`config.mk`:
```
export PLATFORM = ihp-sg13g2
export DESIGN_NAME = muldiv_unit
export DESIGN_NICKNAME = d
export VERILOG_FILES = /design/src/rtl/muldiv_unit.sv
export SDC_FILE = /design/constraint.sdc
export NUM_CORES = 1
export LEC_CHECK = 0
export BUFFER_PORTS_ARGS = -buffer_cell sg13g2_buf_2
export CAP_MARGIN = 20
export CELL_PAD_IN_SITES_DETAIL_PLACEMENT = 1
export CELL_PAD_IN_SITES_GLOBAL_PLACEMENT = 2
export CORE_ASPECT_RATIO = 0.8
export CORE_UTILIZATION = 35
export DETAILED_ROUTE_END_ITERATION = 6
export PLACE_DENSITY_LB_ADDON = 0.1
export SYNTH_ARGS = -nofsm -noshare
export SYNTH_HDL_FRONTEND = slang
export SYNTH_SLANG_ARGS = --single-unit
```
`constraint.sdc`:
```
create_clock -name clk_i -period 6.3 [get_ports clk_i]
set_clock_uncertainty 0.15 [all_clocks]
set_input_delay 0.315 -clock clk_i [delete_from_list [all_inputs] [get_ports clk_i]]
set_output_delay 0.315 -clock clk_i [all_outputs]
set_load 0.02 [all_outputs]
```
`src/rtl/muldiv_unit.sv`:
```
// Iterative multiply/divide unit with architectural HI/LO registers.
// Define MULDIV_EARLY_OUT_EN to end a multiply once no multiplier bits remain set.
module muldiv_unit #(
  parameter int WIDTH = 32
) (
  input  logic             clk_i,
  input  logic             reset_i,
  input  logic             start_i,
  input  logic [2:0]       op_i,
  input  logic [WIDTH-1:0] src_a_i,
  input  logic [WIDTH-1:0] src_b_i,
  input  logic             abort_i,
  output logic             busy_o,
  output logic             done_o,
  output logic [WIDTH-1:0] hi_o,
  output logic [WIDTH-1:0] lo_o
);
  localparam logic [1:0] S_IDLE = 2'd0, S_MUL = 2'd1, S_DIV = 2'd2, S_FIX = 2'd3;
  localparam int CW = $clog2(WIDTH + 1);

  logic [1:0]         state_q, state_d;
  logic [2*WIDTH-1:0] acc_q, acc_d, opb_q, opb_d;
  logic [WIDTH-1:0]   mpl_q, mpl_d, hi_q, hi_d, lo_q, lo_d;
  logic [CW-1:0]      cnt_q, cnt_d;
  logic               isdiv_q, isdiv_d, dz_q, dz_d, sgn_q, sgn_d, sgna_q, sgna_d;
  logic               done_q, done_d;

  logic               sop, a_neg, b_neg, mul_last, div_last, ge;
  logic [WIDTH-1:0]   mag_a, mag_b, dif, q_fix, r_fix;
  logic [WIDTH:0]     rem_sh;
  logic [2*WIDTH-1:0] mul_acc, div_acc, p_fix;

  assign sop   = (op_i == 3'd0) || (op_i == 3'd2);
  assign a_neg = sop & src_a_i[WIDTH-1];
  assign b_neg = sop & src_b_i[WIDTH-1];
  assign mag_a = a_neg ? -src_a_i : src_a_i;
  assign mag_b = b_neg ? -src_b_i : src_b_i;

  // Multiply: multiplicand walks left, multiplier walks right.
  assign mul_acc = acc_q + (mpl_q[0] ? opb_q : '0);
`ifdef MULDIV_EARLY_OUT_EN
  assign mul_last = (mpl_q >> 1) == '0;
`else
  assign mul_last = cnt_q == CW'(WIDTH - 1);
`endif
  assign div_last = cnt_q == CW'(WIDTH - 1);

  // Restoring divide: acc = {remainder, dividend/quotient}.
  assign rem_sh  = acc_q[2*WIDTH-1:WIDTH-1];
  assign ge      = rem_sh >= {1'b0, opb_q[WIDTH-1:0]};
  assign dif     = rem_sh[WIDTH-1:0] - opb_q[WIDTH-1:0];
  assign div_acc = ge ? {dif, acc_q[WIDTH-2:0], 1'b1} : {acc_q[2*WIDTH-2:0], 1'b0};

  assign p_fix = sgn_q ? -acc_q : acc_q;
  assign q_fix = sgn_q ? -acc_q[WIDTH-1:0] : acc_q[WIDTH-1:0];
  assign r_fix = sgna_q ? -acc_q[2*WIDTH-1:WIDTH] : acc_q[2*WIDTH-1:WIDTH];

  always_comb begin
    state_d = state_q; acc_d = acc_q; opb_d = opb_q; mpl_d = mpl_q; cnt_d = cnt_q;
    isdiv_d = isdiv_q; dz_d = dz_q; sgn_d = sgn_q; sgna_d = sgna_q;
    hi_d = hi_q; lo_d = lo_q; done_d = 1'b0;
    case (state_q)
      S_IDLE: if (start_i && !abort_i) begin
        if (op_i < 3'd4) begin
          state_d = op_i[1] ? S_DIV : S_MUL;
          isdiv_d = op_i[1];
          acc_d   = op_i[1] ? {{WIDTH{1'b0}}, mag_a} : '0;
          opb_d   = {{WIDTH{1'b0}}, op_i[1] ? mag_b : mag_a};
          mpl_d   = mag_b;
          cnt_d   = '0;
          dz_d    = op_i[1] && (src_b_i == '0);
          sgn_d   = a_neg ^ b_neg;
          sgna_d  = a_neg;
        end else if (op_i == 3'd4) hi_d = src_a_i;
        else if (op_i == 3'd5)     lo_d = src_a_i;
      end
      S_MUL: begin
        acc_d = mul_acc;
        opb_d = opb_q << 1;
        mpl_d = mpl_q >> 1;
        cnt_d = cnt_q + CW'(1);
        if (mul_last) state_d = S_FIX;
      end
      S_DIV: begin
        acc_d = div_acc;
        cnt_d = cnt_q + CW'(1);
        if (div_last) state_d = S_FIX;
      end
      default: begin
        if (isdiv_q) begin
          hi_d = r_fix;
          lo_d = dz_q ? '1 : q_fix;
        end else begin
          hi_d = p_fix[2*WIDTH-1:WIDTH];
          lo_d = p_fix[WIDTH-1:0];
        end
        done_d  = 1'b1;
        state_d = S_IDLE;
      end
    endcase
    // A flush cancels any in-flight op, including its commit.
    if (abort_i && state_q != S_IDLE) begin
      state_d = S_IDLE; hi_d = hi_q; lo_d = lo_q; done_d = 1'b0;
    end
  end

  always_ff @(posedge clk_i or posedge reset_i) begin
    if (reset_i) begin
      state_q <= S_IDLE; acc_q <= '0; opb_q <= '0; mpl_q <= '0; cnt_q <= '0;
      isdiv_q <= 1'b0; dz_q <= 1'b0; sgn_q <= 1'b0; sgna_q <= 1'b0;
      hi_q <= '0; lo_q <= '0; done_q <= 1'b0;
    end else begin
      state_q <= state_d; acc_q <= acc_d; opb_q <= opb_d; mpl_q <= mpl_d; cnt_q <= cnt_d;
      isdiv_q <= isdiv_d; dz_q <= dz_d; sgn_q <= sgn_d; sgna_q <= sgna_d;
      hi_q <= hi_d; lo_q <= lo_d; done_q <= done_d;
    end
  end

  assign busy_o = state_q != S_IDLE;
  assign done_o = done_q;
  assign hi_o   = hi_q;
  assign lo_o   = lo_q;
endmodule
```
==> results.txt, run 1 <==
Post-CTS Repair Setup Buffers - 0
Synthesized area - 41200 µm²
Metal2 GRT Util - 0.266
Flop pwr share - 0.381
Row cnt - 80
Crit Path Class - flip-flop to flip-flop
CP max-delay cell - nor4_1
Total power - 0.00805 W
Initial antenna violation count - 0
Relative slew slack - 0.699
Antenna Nets Post-Route - 0
Metal4 GRT Util - 0.00200
Setup TNS - 0 ps
Most common cell in the netlist - o21ai_1
Max Cap Viol - 0
CTS tree - done
Worst Tran Pin Value - 754 ps
Area leader, netlist - dfrbpq_1
Routed vias/inst - 7.00
VDD IR max - 4.32 mV
Status - complete, no violations
Tmin final - 3740 ps
Worst EP required - 6300 ps
Initial DRC count - 1372
Starting density of the core - 0.356
GRT Resource Usage Total - 0.123
RePlAce Congestion - 0.522
Routed len/inst - 40.6 µm
P_int - 0.00483 W
Metal2 wire length - 65.0 mm
Top area cells in the synthesized netlist - dfrbpq_1, o21ai_1, xnor2_1
Max Clk Rate - 267 MHz
Arrival @ worst endpoint - 3740 ps
Slew Limit Fails - 0
Fin nets - 3515
CTS Root Cell - buf_16
Top-area cell type share of the netlist area - 0.282
Metal3 GRT Util - 0.225
Most used DFF post-synth - dfrbpq_1
CTS H-Tree Depth - 3
Total CTS buffers - 39
Most used cell, CP - buf_1
Worst path cell trace - buf_1, buf_1, buf_1, buf_1, o21ai_1, and2_1, nor4_1, nand3_1, nand2_1, a21oi_1, or2_1, nor4_1, nor2_1, o21ai_1, a21oi_1, mux2_1, nor4_1, nand2_1
Final period util - 0.594
Total core area - 116000 µm²
P_sw - 0.00322 W
# IOs - 137
Syn nets - 3388
Synth top cells by count - o21ai_1, buf_1, nor2_1, nand2_1, a21oi_1
CP max FO - 7
# clock sinks - 237
Clk pin slew, worst setup/hold paths - 30 ps
Yosys reg bits - 237
Total gr overflow - 0
CP endpoint kind - flip-flop
Drt pass-1 iters - 7
Clock buffer depth - 3
Comb pwr share - 0.430
Resize count post-CTS - 0
# diodes - 0
Clock Power Share - 0.189
GRT busiest layer - Metal2
Reg2reg setup slack - 2560 ps
Synth cell types - 37
Leak pwr - 4390 nW
Largest net degree at the start of global routing - 9
Non-Filler Instances - 3445
# Taps - 0
Die height - 342 µm
DP HPWL - 117 mm
Vias in the first global route - 25300
Metal3 wire len - 70.3 mm
Via count - 24100
Syn Area/Cell - 12.4 µm²
Die span in x - 419 µm
Layout area overhead - 5.28%
# fillers - 8665
CTS hold repair buffers - 0
Register area share after synthesis - 0.282
Gate Count Post-Synth - 3317
Metal4 WL - 3.47 mm
Input/output buffers - 136
Share of layout cells above drive strength 1 - 0.0618
Max-fanout violation count - 0
Final setup violation count - 0
Setup crit start kind - flip-flop
Placed cells - 3403
Unrepaired setup endpoints after global routing - no
Power per cell area - 186 nW/µm²
Synthesis Warnings - 1
First-pass GRT wire length - 202 mm
Die ar. - 143000 µm²
Worst-Skew Late Latency - 280 ps
Final hold vios - 0
Worst Hold Class - primary input to flip-flop
Net switching fraction of the power - 0.400
DRC Markers - 0
Worst stage delay on the critical path - 420 ps
DRT Wirelength - 140 mm
## worst paths after layout
path / cells after the start / endpoint / startpoint
worst max-delay path: 18 / acc_q[61]$_DFFE_PP0P_ / mpl_q[0]$_DFFE_PP0P_
worst min register to register: 2 / cnt_q[1]$_DFFE_PP0P_ / cnt_q[1]$_DFFE_PP0P_
min in group asynchronous: 2 / hi_o[21]$_DFFE_PP0P_ / reset_i
worst min-delay path: 4 / dz_q$_DFFE_PP0P_ / src_b_i[30]
worst max register to register: 18 / acc_q[61]$_DFFE_PP0P_ / mpl_q[0]$_DFFE_PP0P_
max in group asynchronous: 7 / mpl_q[19]$_DFFE_PP0P_ / reset_i
## worst max-delay path, delay by kind of cell, from the launching register on
kind                   cells  cell delay (ps)
AO/OA/AOI/OAI              4              570
flip-flops                 1              190
AND/OR/NAND/NOR            9             1740
buffers and inverters      4              790
multiplexers               1              160
## power by group through the flow
| stage | clock network [W] | registers [W] | logic [W] |
|---|---|---|---|
| 2_1_floorplan | 0 | 0.00291 | 0.00252 |
| 3_3_place_gp | 0 | 0.00307 | 0.00335 |
| 3_5_place_dp | 0 | 0.00308 | 0.00340 |
| 4_1_cts | 0.00152 | 0.00307 | 0.00342 |
| 5_1_grt | 0.00158 | 0.00312 | 0.00376 |
| 6_report | 0.00152 | 0.00307 | 0.00346 |
## sequential cells by signal, indices dropped and copies added, names as in the netlist
register  cells
acc_q        64
opb_q        64
hi_o         32
lo_o         32
mpl_q        32
cnt_q         6
state_q       2
done_o        1
dz_q          1
isdiv_q       1
sgn_q         1
sgna_q        1
## cell families (layout without fill, tap and decap cells)
| group | Yosys count | count (layout) | share of synthesized area |
|---|---|---|---|
| AO/OA/AOI/OAI | 1029 | 1029 | 0.255 |
| XOR/XNOR | 267 | 267 | 0.0941 |
| AND/OR/NAND/NOR | 1145 | 1145 | 0.238 |
| multiplexers | 44 | 44 | 0.0194 |
| flip-flops | 237 | 237 | 0.282 |
| buffers and inverters | 595 | 723 | 0.112 |
## final cells by class
cell class / count / area [µm²] / share of cell area
multi-input combinational: 2485 / 25000 / 0.576
sequential: 237 / 11600 / 0.268
timing repair buffer: 514 / 3980 / 0.0917
clock buffer: 42 / 1880 / 0.0434
inverter: 167 / 911 / 0.0210
## placed cells by master (no fill, tap or decap), drive strengths merged
master | netlist | routed
nand2 | 243 | 243
nand3 | 85 | 85
nand3b | 14 | 14
nor3 | 78 | 78
nor4 | 35 | 35
and4 | 8 | 8
inv | 167 | 167
or4 | 12 | 12
xor2 | 83 | 83
dfrbpq | 237 | 237
nor2b | 106 | 106
and3 | 20 | 20
and2 | 85 | 85
o21ai | 395 | 395
buf | 428 | 556
nand4 | 26 | 26
mux2 | 44 | 44
a22oi | 235 | 235
a21oi | 265 | 265
nor2 | 331 | 331
a221oi | 77 | 77
or2 | 43 | 43
xnor2 | 184 | 184
a21o | 57 | 57
or3 | 11 | 11
nand2b | 48 | 48
## per-stage QoR
| step | hold slack (ps) | util | setup slack, ps | area [µm²] |
|---|---|---|---|---|
| floorplan | 113 | - | 1620 | 41200 |
| global placement | 132 | 0.358 | 2800 | 41500 |
| detailed placement | 139 | 0.358 | 2660 | 41500 |
| CTS | 65.7 | 0.374 | 2640 | 43400 |
| global route | 85.8 | 0.374 | 2210 | 43400 |
| finish | 138 | 0.374 | 2560 | 43400 |
## routing by layer
metal	vias to the layer above	part of all wire
Metal4	16	0.025
Metal1	11800	-
Metal5	-	0.0069
Metal2	11800	0.46
Metal3	511	0.50
Note: power is estimated with default switching activity, not from simulation.
==> run 2, diff against run 1 <==
- clock period: 6.3 -> 3.54 ns (I/O delays scaled with it)
==> results.txt, run 2 (synthesis results as in run 1) <==
Die ar. - 143000 µm² (unchanged)
Row cnt - 80 (unchanged)
# fillers - 8682 (was 8665)
Worst Tran Pin Value - 949 ps (was 754 ps)
Tmin final - 3380 ps
DRC Markers - 0 (unchanged)
WP buf/inv - 3 (was 4)
Worst path cell trace - dlygate4sd3_1, buf_2, nor4_1, and4_1, nand3b_1, buf_4, or4_1, nand2b_1, or4_1, or2_1, nor3_1, nor2b_1, a21oi_1, nand2b_1, o21ai_1, a21oi_1, a221oi_1 (was buf_1, buf_1, buf_1, buf_1, o21ai_1, and2_1, nor4_1, nand3_1, nand2_1, a21oi_1, or2_1, nor4_1, nor2_1, o21ai_1, a21oi_1, mux2_1, nor4_1, nand2_1)
P_int - 0.00869 W (was 0.00483 W)
# clock sinks - 237 (unchanged)
Max Clk Rate - 296 MHz
Final period util - 0.953
Slack of the critical path - 165 ps (was 2560 ps)
Worst-Skew Late Latency - 280 ps (about the same)
CP delay by family, top - simple AND/OR/NAND/NOR gates (unchanged)
Metal2 GRT Util - 0.266 (about the same)
Clock buffer depth - 3 (unchanged)
Largest net degree at the start of global routing - 9 (unchanged)
GRT Resource Usage Total - 0.124 (was 0.123)
Total power - 0.0144 W (was 0.00805 W)
DP HPWL - 116 mm (was 117 mm)
Vias in the first global route - 25800 (was 25300)
Leak pwr - 4340 nW (was 4390 nW)
Drt pass-1 iters - 5 (was 7)
Setup crit start kind - primary input (was flip-flop)
Routed vias/inst - 6.95 (was 7.00)
Starting density of the core - 0.356 (unchanged)
Metal3 GRT Util - 0.229 (was 0.225)
Flop pwr share - 0.380 (was 0.381)
CTS Root Cell - buf_16 (unchanged)
Layout area overhead - 7.19% (was 5.28%)
VDD IR max - 5.66 mV (was 4.32 mV)
Clk pin slew, worst setup/hold paths - 30 ps (about the same)
CTS H-Tree Depth - 3 (unchanged)
Clock Power Share - 0.187 (was 0.189)
# IOs - 137 (unchanged)
Final hold vios - 0 (unchanged)
Arrival @ worst endpoint - 3330 ps (was 3740 ps)
Initial DRC count - 1406 (was 1372)
DRT Wirelength - 139 mm (was 140 mm)
Total CTS buffers - 39 (unchanged)
Worst stage delay on the critical path - 370 ps (was 420 ps)
Most common cell after layout, fill and taps aside - buf_1 (was o21ai_1)
Slew Limit Fails - 0 (unchanged)
Top flop regs - acc_q (64), opb_q (64) (unchanged)
Relative slew slack - 0.621 (was 0.699)
Reg2reg setup slack - 190 ps (was 2560 ps)
Commonest cells after routing, fill and taps aside - buf_1, o21ai_1, nor2_1 (was o21ai_1, buf_1, nor2_1)
Die height - 342 µm (unchanged)
CP max FO - 4 (was 7)
# Taps - 0 (unchanged)
Worst EP required - 3490 ps (was 6300 ps)
Final setup violation count - 0 (unchanged)
RePlAce Congestion - 0.537 (was 0.522)
CP max-delay cell - dlygate4sd3_1 (was nor4_1)
Share of layout cells above drive strength 1 - 0.0681 (was 0.0618)
Max Cap Viol - 0 (unchanged)
Via count - 24500 (was 24100)
Power per cell area - 326 nW/µm² (was 186 nW/µm²)
First-pass GRT wire length - 203 mm (was 202 mm)
Die span in x - 419 µm (unchanged)
Worst Hold Class - primary input to flip-flop (unchanged)
CP endpoint kind - flip-flop (unchanged)
Total gr overflow - 0 (unchanged)
Pre-CTS WS - 48.7 ps (was 2660 ps)
Total core area - 116000 µm² (unchanged)
Routed len/inst - 39.5 µm (was 40.6 µm)
P_sw - 0.00570 W (was 0.00322 W)
Input/output buffers - 136 (unchanged)
Crit Path Class - primary input to flip-flop (was flip-flop to flip-flop)
GRT busiest layer - Metal2 (unchanged)
Status - complete, no violations (unchanged)
Comb pwr share - 0.433 (was 0.430)
Net switching fraction of the power - 0.396 (was 0.400)
# diodes - 0 (unchanged)
Initial antenna violation count - 0 (unchanged)
Antenna Nets Post-Route - 0 (unchanged)
CTS tree - done (unchanged)
Max-fanout violation count - 0 (unchanged)
Fin nets - 3592 (was 3515)
Metal4 GRT Util - 0.00147 (was 0.00200)
## run 2: worst paths after layout
path | to | start | cells past startpoint
setup / recovery | acc_q[31]$_DFFE_PP0P_ | src_a_i[3] | 17
hold / removal | hi_o[12]$_DFFE_PP0P_ | src_a_i[12] | 3
setup reg to reg | hi_o[17]$_DFFE_PP0P_ | acc_q[0]$_DFFE_PP0P_ | 17
hold reg to reg | mpl_q[31]$_DFFE_PP0P_ | mpl_q[31]$_DFFE_PP0P_ | 2
max in group asynchronous | opb_q[11]$_DFFE_PP0P_ | reset_i | 6
min in group asynchronous | hi_o[21]$_DFFE_PP0P_ | reset_i | 3
## run 2: stage by stage
step	area, µm²	cells	setup TNS (ps)	util	hold slack (ps)
floorplan	41200	3317	0	-	113
global placement	42000	3460	0	0.363	131
detailed placement	42000	3460	0	0.363	130
CTS	44100	3514	0	0.381	4.14
global route	44200	3522	-12.7	0.381	13.5
finish	44200	3522	0	0.381	68.8
## run 2: area by class of cell
class	count	area, µm²	area share
repair buffers	591	4760	0.108
flip-flops and latches	237	11600	0.263
multi-input cells	2485	25000	0.566
clock buffers	42	1880	0.0426
inverters	167	913	0.0207
## run 2: worst reg2reg max path, stage by stage, from the launching register on
cell      delay [ps]
dfrbpq_1         250
nor4_2           260
nand4_1          260
nor4_2           250
nand3_1          120
buf_4            120
nand3b_1         200
nor3_2           150
nand4_1          110
buf_2            120
nor3_2           180
a21o_1           220
and2_2           210
buf_1            170
a21oi_2           90
xnor2_1          130
a21oi_2          100
mux2_1           130
## run 2: repair_timing
item	4_1_cts	5_1_grt
resized for setup	0	0
endpoints found under the setup margin	0	30
hold buffers	12	0
hold endpoints to repair	12	0
setup buffers	0	8
## run 2: power groups by stage
stage               Clock, W  Sequential (W)  Combinational, W
detailed placement         0         0.00549           0.00612
floorplan                  0         0.00514           0.00449
CTS                  0.00269         0.00547           0.00616
global route         0.00280         0.00557           0.00683
finish               0.00269         0.00548           0.00623
global placement           0         0.00548           0.00598
## run 2: layer usage
layer	wire, µm	part of all wire	vias up
Metal1	-	-	12000
Metal2	64300	0.46	12000
Metal3	71000	0.51	515
Metal4	3440	0.025	24
Metal5	440	0.0032	-
==> run 3, diff against run 2 <==
--- a/config.mk
+++ b/config.mk
@@ -14,3 +14,3 @@
 export DETAILED_ROUTE_END_ITERATION = 6
-export PLACE_DENSITY_LB_ADDON = 0.1
+export PLACE_DENSITY = 0.8
 export SYNTH_ARGS = -nofsm -noshare
==> constraint.sdc (replaced) <==
create_clock -name clk_i -period 3.54 [get_ports clk_i]
set_clock_uncertainty 0.15 [all_clocks]
set_input_delay 0.708 -clock clk_i [delete_from_list [all_inputs] [get_ports clk_i]]
set_output_delay 0.708 -clock clk_i [all_outputs]
set_load 0.02 [all_outputs]
==> results.txt, run 3 (synthesis results as in run 1) <==
Tmin final - 3340 ps (was 3380 ps)
Metal4 WL - 4.37 mm (was 3.44 mm)
Largest net degree at the start of global routing - 9 (unchanged)
Drt pass-1 iters - 5 (unchanged)
WP buf/inv - 3 (unchanged)
Reg2reg end - acc_q[35]$_DFFE_PP0P_ (was hi_o[17]$_DFFE_PP0P_)
Routed vias/inst - 6.98 (was 6.95)
Final hold slack - 142 ps (was 68.8 ps)
DRT Wirelength - 136 mm (was 139 mm)
Slew Limit Fails - 0 (unchanged)
Metal3 wire len - 70.5 mm (was 71.0 mm)
Reg2reg setup slack - 200 ps (was 190 ps)
Via count - 24500 (about the same)
Die height - 342 µm (unchanged)
Initial antenna violation count - 0 (unchanged)
Layout area overhead - 6.78% (was 7.19%)
Total gr overflow - 0 (unchanged)
Share of layout cells above drive strength 1 - 0.0708 (was 0.0681)
Most common cell after layout, fill and taps aside - buf_1 (unchanged)
WHS Path Cells - 2 (was 3)
CTS H-Tree Depth - 3 (unchanged)
Total CTS buffers - 39 (unchanged)
Routed len/inst - 38.6 µm (was 39.5 µm)
# Taps - 0 (unchanged)
Commonest cells after routing, fill and taps aside - buf_1, o21ai_1, nor2_1 (unchanged)
Fin nets - 3586 (was 3592)
Worst-Skew Late Latency - 290 ps (was 280 ps)
Final setup violation count - 0 (unchanged)
Worst Tran Pin Value - 684 ps (was 949 ps)
Final hold vios - 0 (unchanged)
DP HPWL - 112 mm (was 116 mm)
Vias in the first global route - 25500 (was 25800)
Initial DRC count - 1436 (was 1406)
Hold worst-path end - cnt_q[1]$_DFFE_PP0P_ (was hi_o[12]$_DFFE_PP0P_)
Clock buffer depth - 3 (unchanged)
Antenna Nets Post-Route - 0 (unchanged)
Final period util - 0.943 (was 0.953)
CTS tree - done (unchanged)
Starting density of the core - 0.356 (unchanged)
Worst EP required - 3550 ps (was 3490 ps)
CTS Root Cell - buf_16 (unchanged)
Worst path cell trace - inv_1, buf_2, a221oi_1, buf_1, o21ai_1, nand4_1, nand3_1, nand3b_1, o21ai_1, a21oi_1, nor3_1, xor2_1, o21ai_1, a22oi_1, o21ai_1 (was dlygate4sd3_1, buf_2, nor4_1, and4_1, nand3b_1, buf_4, or4_1, nand2b_1, or4_1, or2_1, nor3_1, nor2b_1, a21oi_1, nand2b_1, o21ai_1, a21oi_1, a221oi_1)
Setup crit start kind - flip-flop (was primary input)
Multi-input logic area - 25000 µm² (unchanged)
GRT Resource Usage Total - 0.120 (was 0.124)
Relative slew slack - 0.727 (was 0.621)
Area taken by flip-flops and latches - 11600 µm² (unchanged)
Max Clk Rate - 300 MHz (was 296 MHz)
RePlAce Congestion - 0.549 (was 0.537)
Worst r2r path cells - 15 (was 17)
Max-fanout violation count - 0 (unchanged)
Clk pin slew, worst setup/hold paths - 30 ps (about the same)
Worst hold path startpoint - cnt_q[1]$_DFFE_PP0P_ (was src_a_i[12])
Most used cell, CP - o21ai_1
VDD IR max - 8.56 mV (was 5.66 mV)
Arrival @ worst endpoint - 3350 ps (was 3330 ps)
CP endpoint kind - flip-flop (unchanged)
Critical R2R Launch - mpl_q[0]$_DFFE_PP0P_ (was acc_q[0]$_DFFE_PP0P_)
Input/output buffers - 136 (unchanged)
Worst Hold Class - flip-flop to flip-flop (was primary input to flip-flop)
# diodes - 0 (unchanged)
DRC Markers - 0 (unchanged)
Power per cell area - 328 nW/µm² (was 326 nW/µm²)
Row cnt - 80 (unchanged)
Worst stage delay on the critical path - 470 ps (was 370 ps)
Die ar. - 143000 µm² (unchanged)
# IOs - 137 (unchanged)
Final core utilization - 0.380 (was 0.381)
CP max FO - 8 (was 4)
CTS hold repair buffers - 0 (was 12)
Die span in x - 419 µm (unchanged)
CP max-delay cell - nand4_1 (was dlygate4sd3_1)
First-pass GRT wire length - 197 mm (was 203 mm)
Unrepaired setup endpoints after global routing - no
Top flop regs - acc_q (64), opb_q (64) (unchanged)
Total core area - 116000 µm² (unchanged)
CP delay by family, top - simple AND/OR/NAND/NOR gates (unchanged)
# fillers - 8763 (was 8682)
Leak pwr - 4330 nW (was 4340 nW)
Status - complete, no violations (unchanged)
Metal2 wire length - 60.4 mm (was 64.3 mm)
Setup TNS - 0 ps (unchanged)
Max Cap Viol - 0 (unchanged)
Crit Path Class - flip-flop to flip-flop (was primary input to flip-flop)
# clock sinks - 237 (unchanged)
==> run 3: cell count changes in the layout (fill, tap and decap cells not counted) <==
cell	previous run	this run
buf_4	7	4
dlygate4sd3_1	12	0
buf_2	153	166
buf_8	3	2
buf_1	417	414
==> run 3: area by class of cell <==
| cell class | count | area share |
|---|---|---|
| Inverter | 167 | 0.0207 |
| Sequential cell | 237 | 0.264 |
| Multi-Input combinational cell | 2485 | 0.568 |
| Clock buffer | 42 | 0.0428 |
| Timing Repair Buffer | 585 | 0.104 |
==> run 3: through the flow <==
step | setup slack (ps) | total power [W] | instances | instance area, µm²
after global routing | 28.9 | 0.0151 | 3516 | 44000
final | 203 | 0.0144 | 3516 | 44000
after CTS | 129 | 0.0143 | 3509 | 43900
after detailed placement | 101 | 0.0116 | 3467 | 42000
after floorplan | 444 | 0.00963 | 3317 | 41200
after global placement | 221 | 0.0115 | 3467 | 42000
==> run 3: tightest hold or removal path: cells and delay by family, from the launching register on <==
family,cells,cell delay (ps)
flops,1,180
compound gates,2,80
==> run 3: repair_timing <==
item | 4_1_cts | 5_1_grt
gates resized for setup | 0 | 0
endpoints found under the setup margin | 0 | 10
endpoints found under the hold margin | 0 | 0
setup buffers | 0 | 7
==> run 3: where the power goes <==
group	switching, W	internal [W]
clock	0.000957	0.00171
combinational	0.00409	0.00221
sequential	0.000695	0.00475
total	0.00574	0.00867
==> run 3: worst max path at each step <==
stage	from	to	slack, ps	depth (start not counted)
after detailed placement	src_b_i[0]	opb_q[31]$_DFFE_PP0P_	100	15
final	mpl_q[0]$_DFFE_PP0P_	acc_q[35]$_DFFE_PP0P_	200	15
after CTS	acc_q[0]$_DFFE_PP0P_	hi_o[9]$_DFFE_PP0P_	130	14
after global routing	acc_q[1]$_DFFE_PP0P_	hi_o[9]$_DFFE_PP0P_	30	16
after global placement	src_b_i[0]	opb_q[31]$_DFFE_PP0P_	220	15
after floorplan	reset_i	acc_q[0]$_DFFE_PP0P_	440	1
==> run 3: per-layer routing <==
| metal | GRT usage | up-vias | share of wire |
|---|---|---|---|
| Metal5 | 0.00149 | - | 0.0041 |
| Metal2 | 0.252 | 12000 | 0.44 |
| Metal1 | - | 11900 | - |
| Metal4 | 0.00320 | 26 | 0.032 |
| Metal3 | 0.226 | 565 | 0.52 |
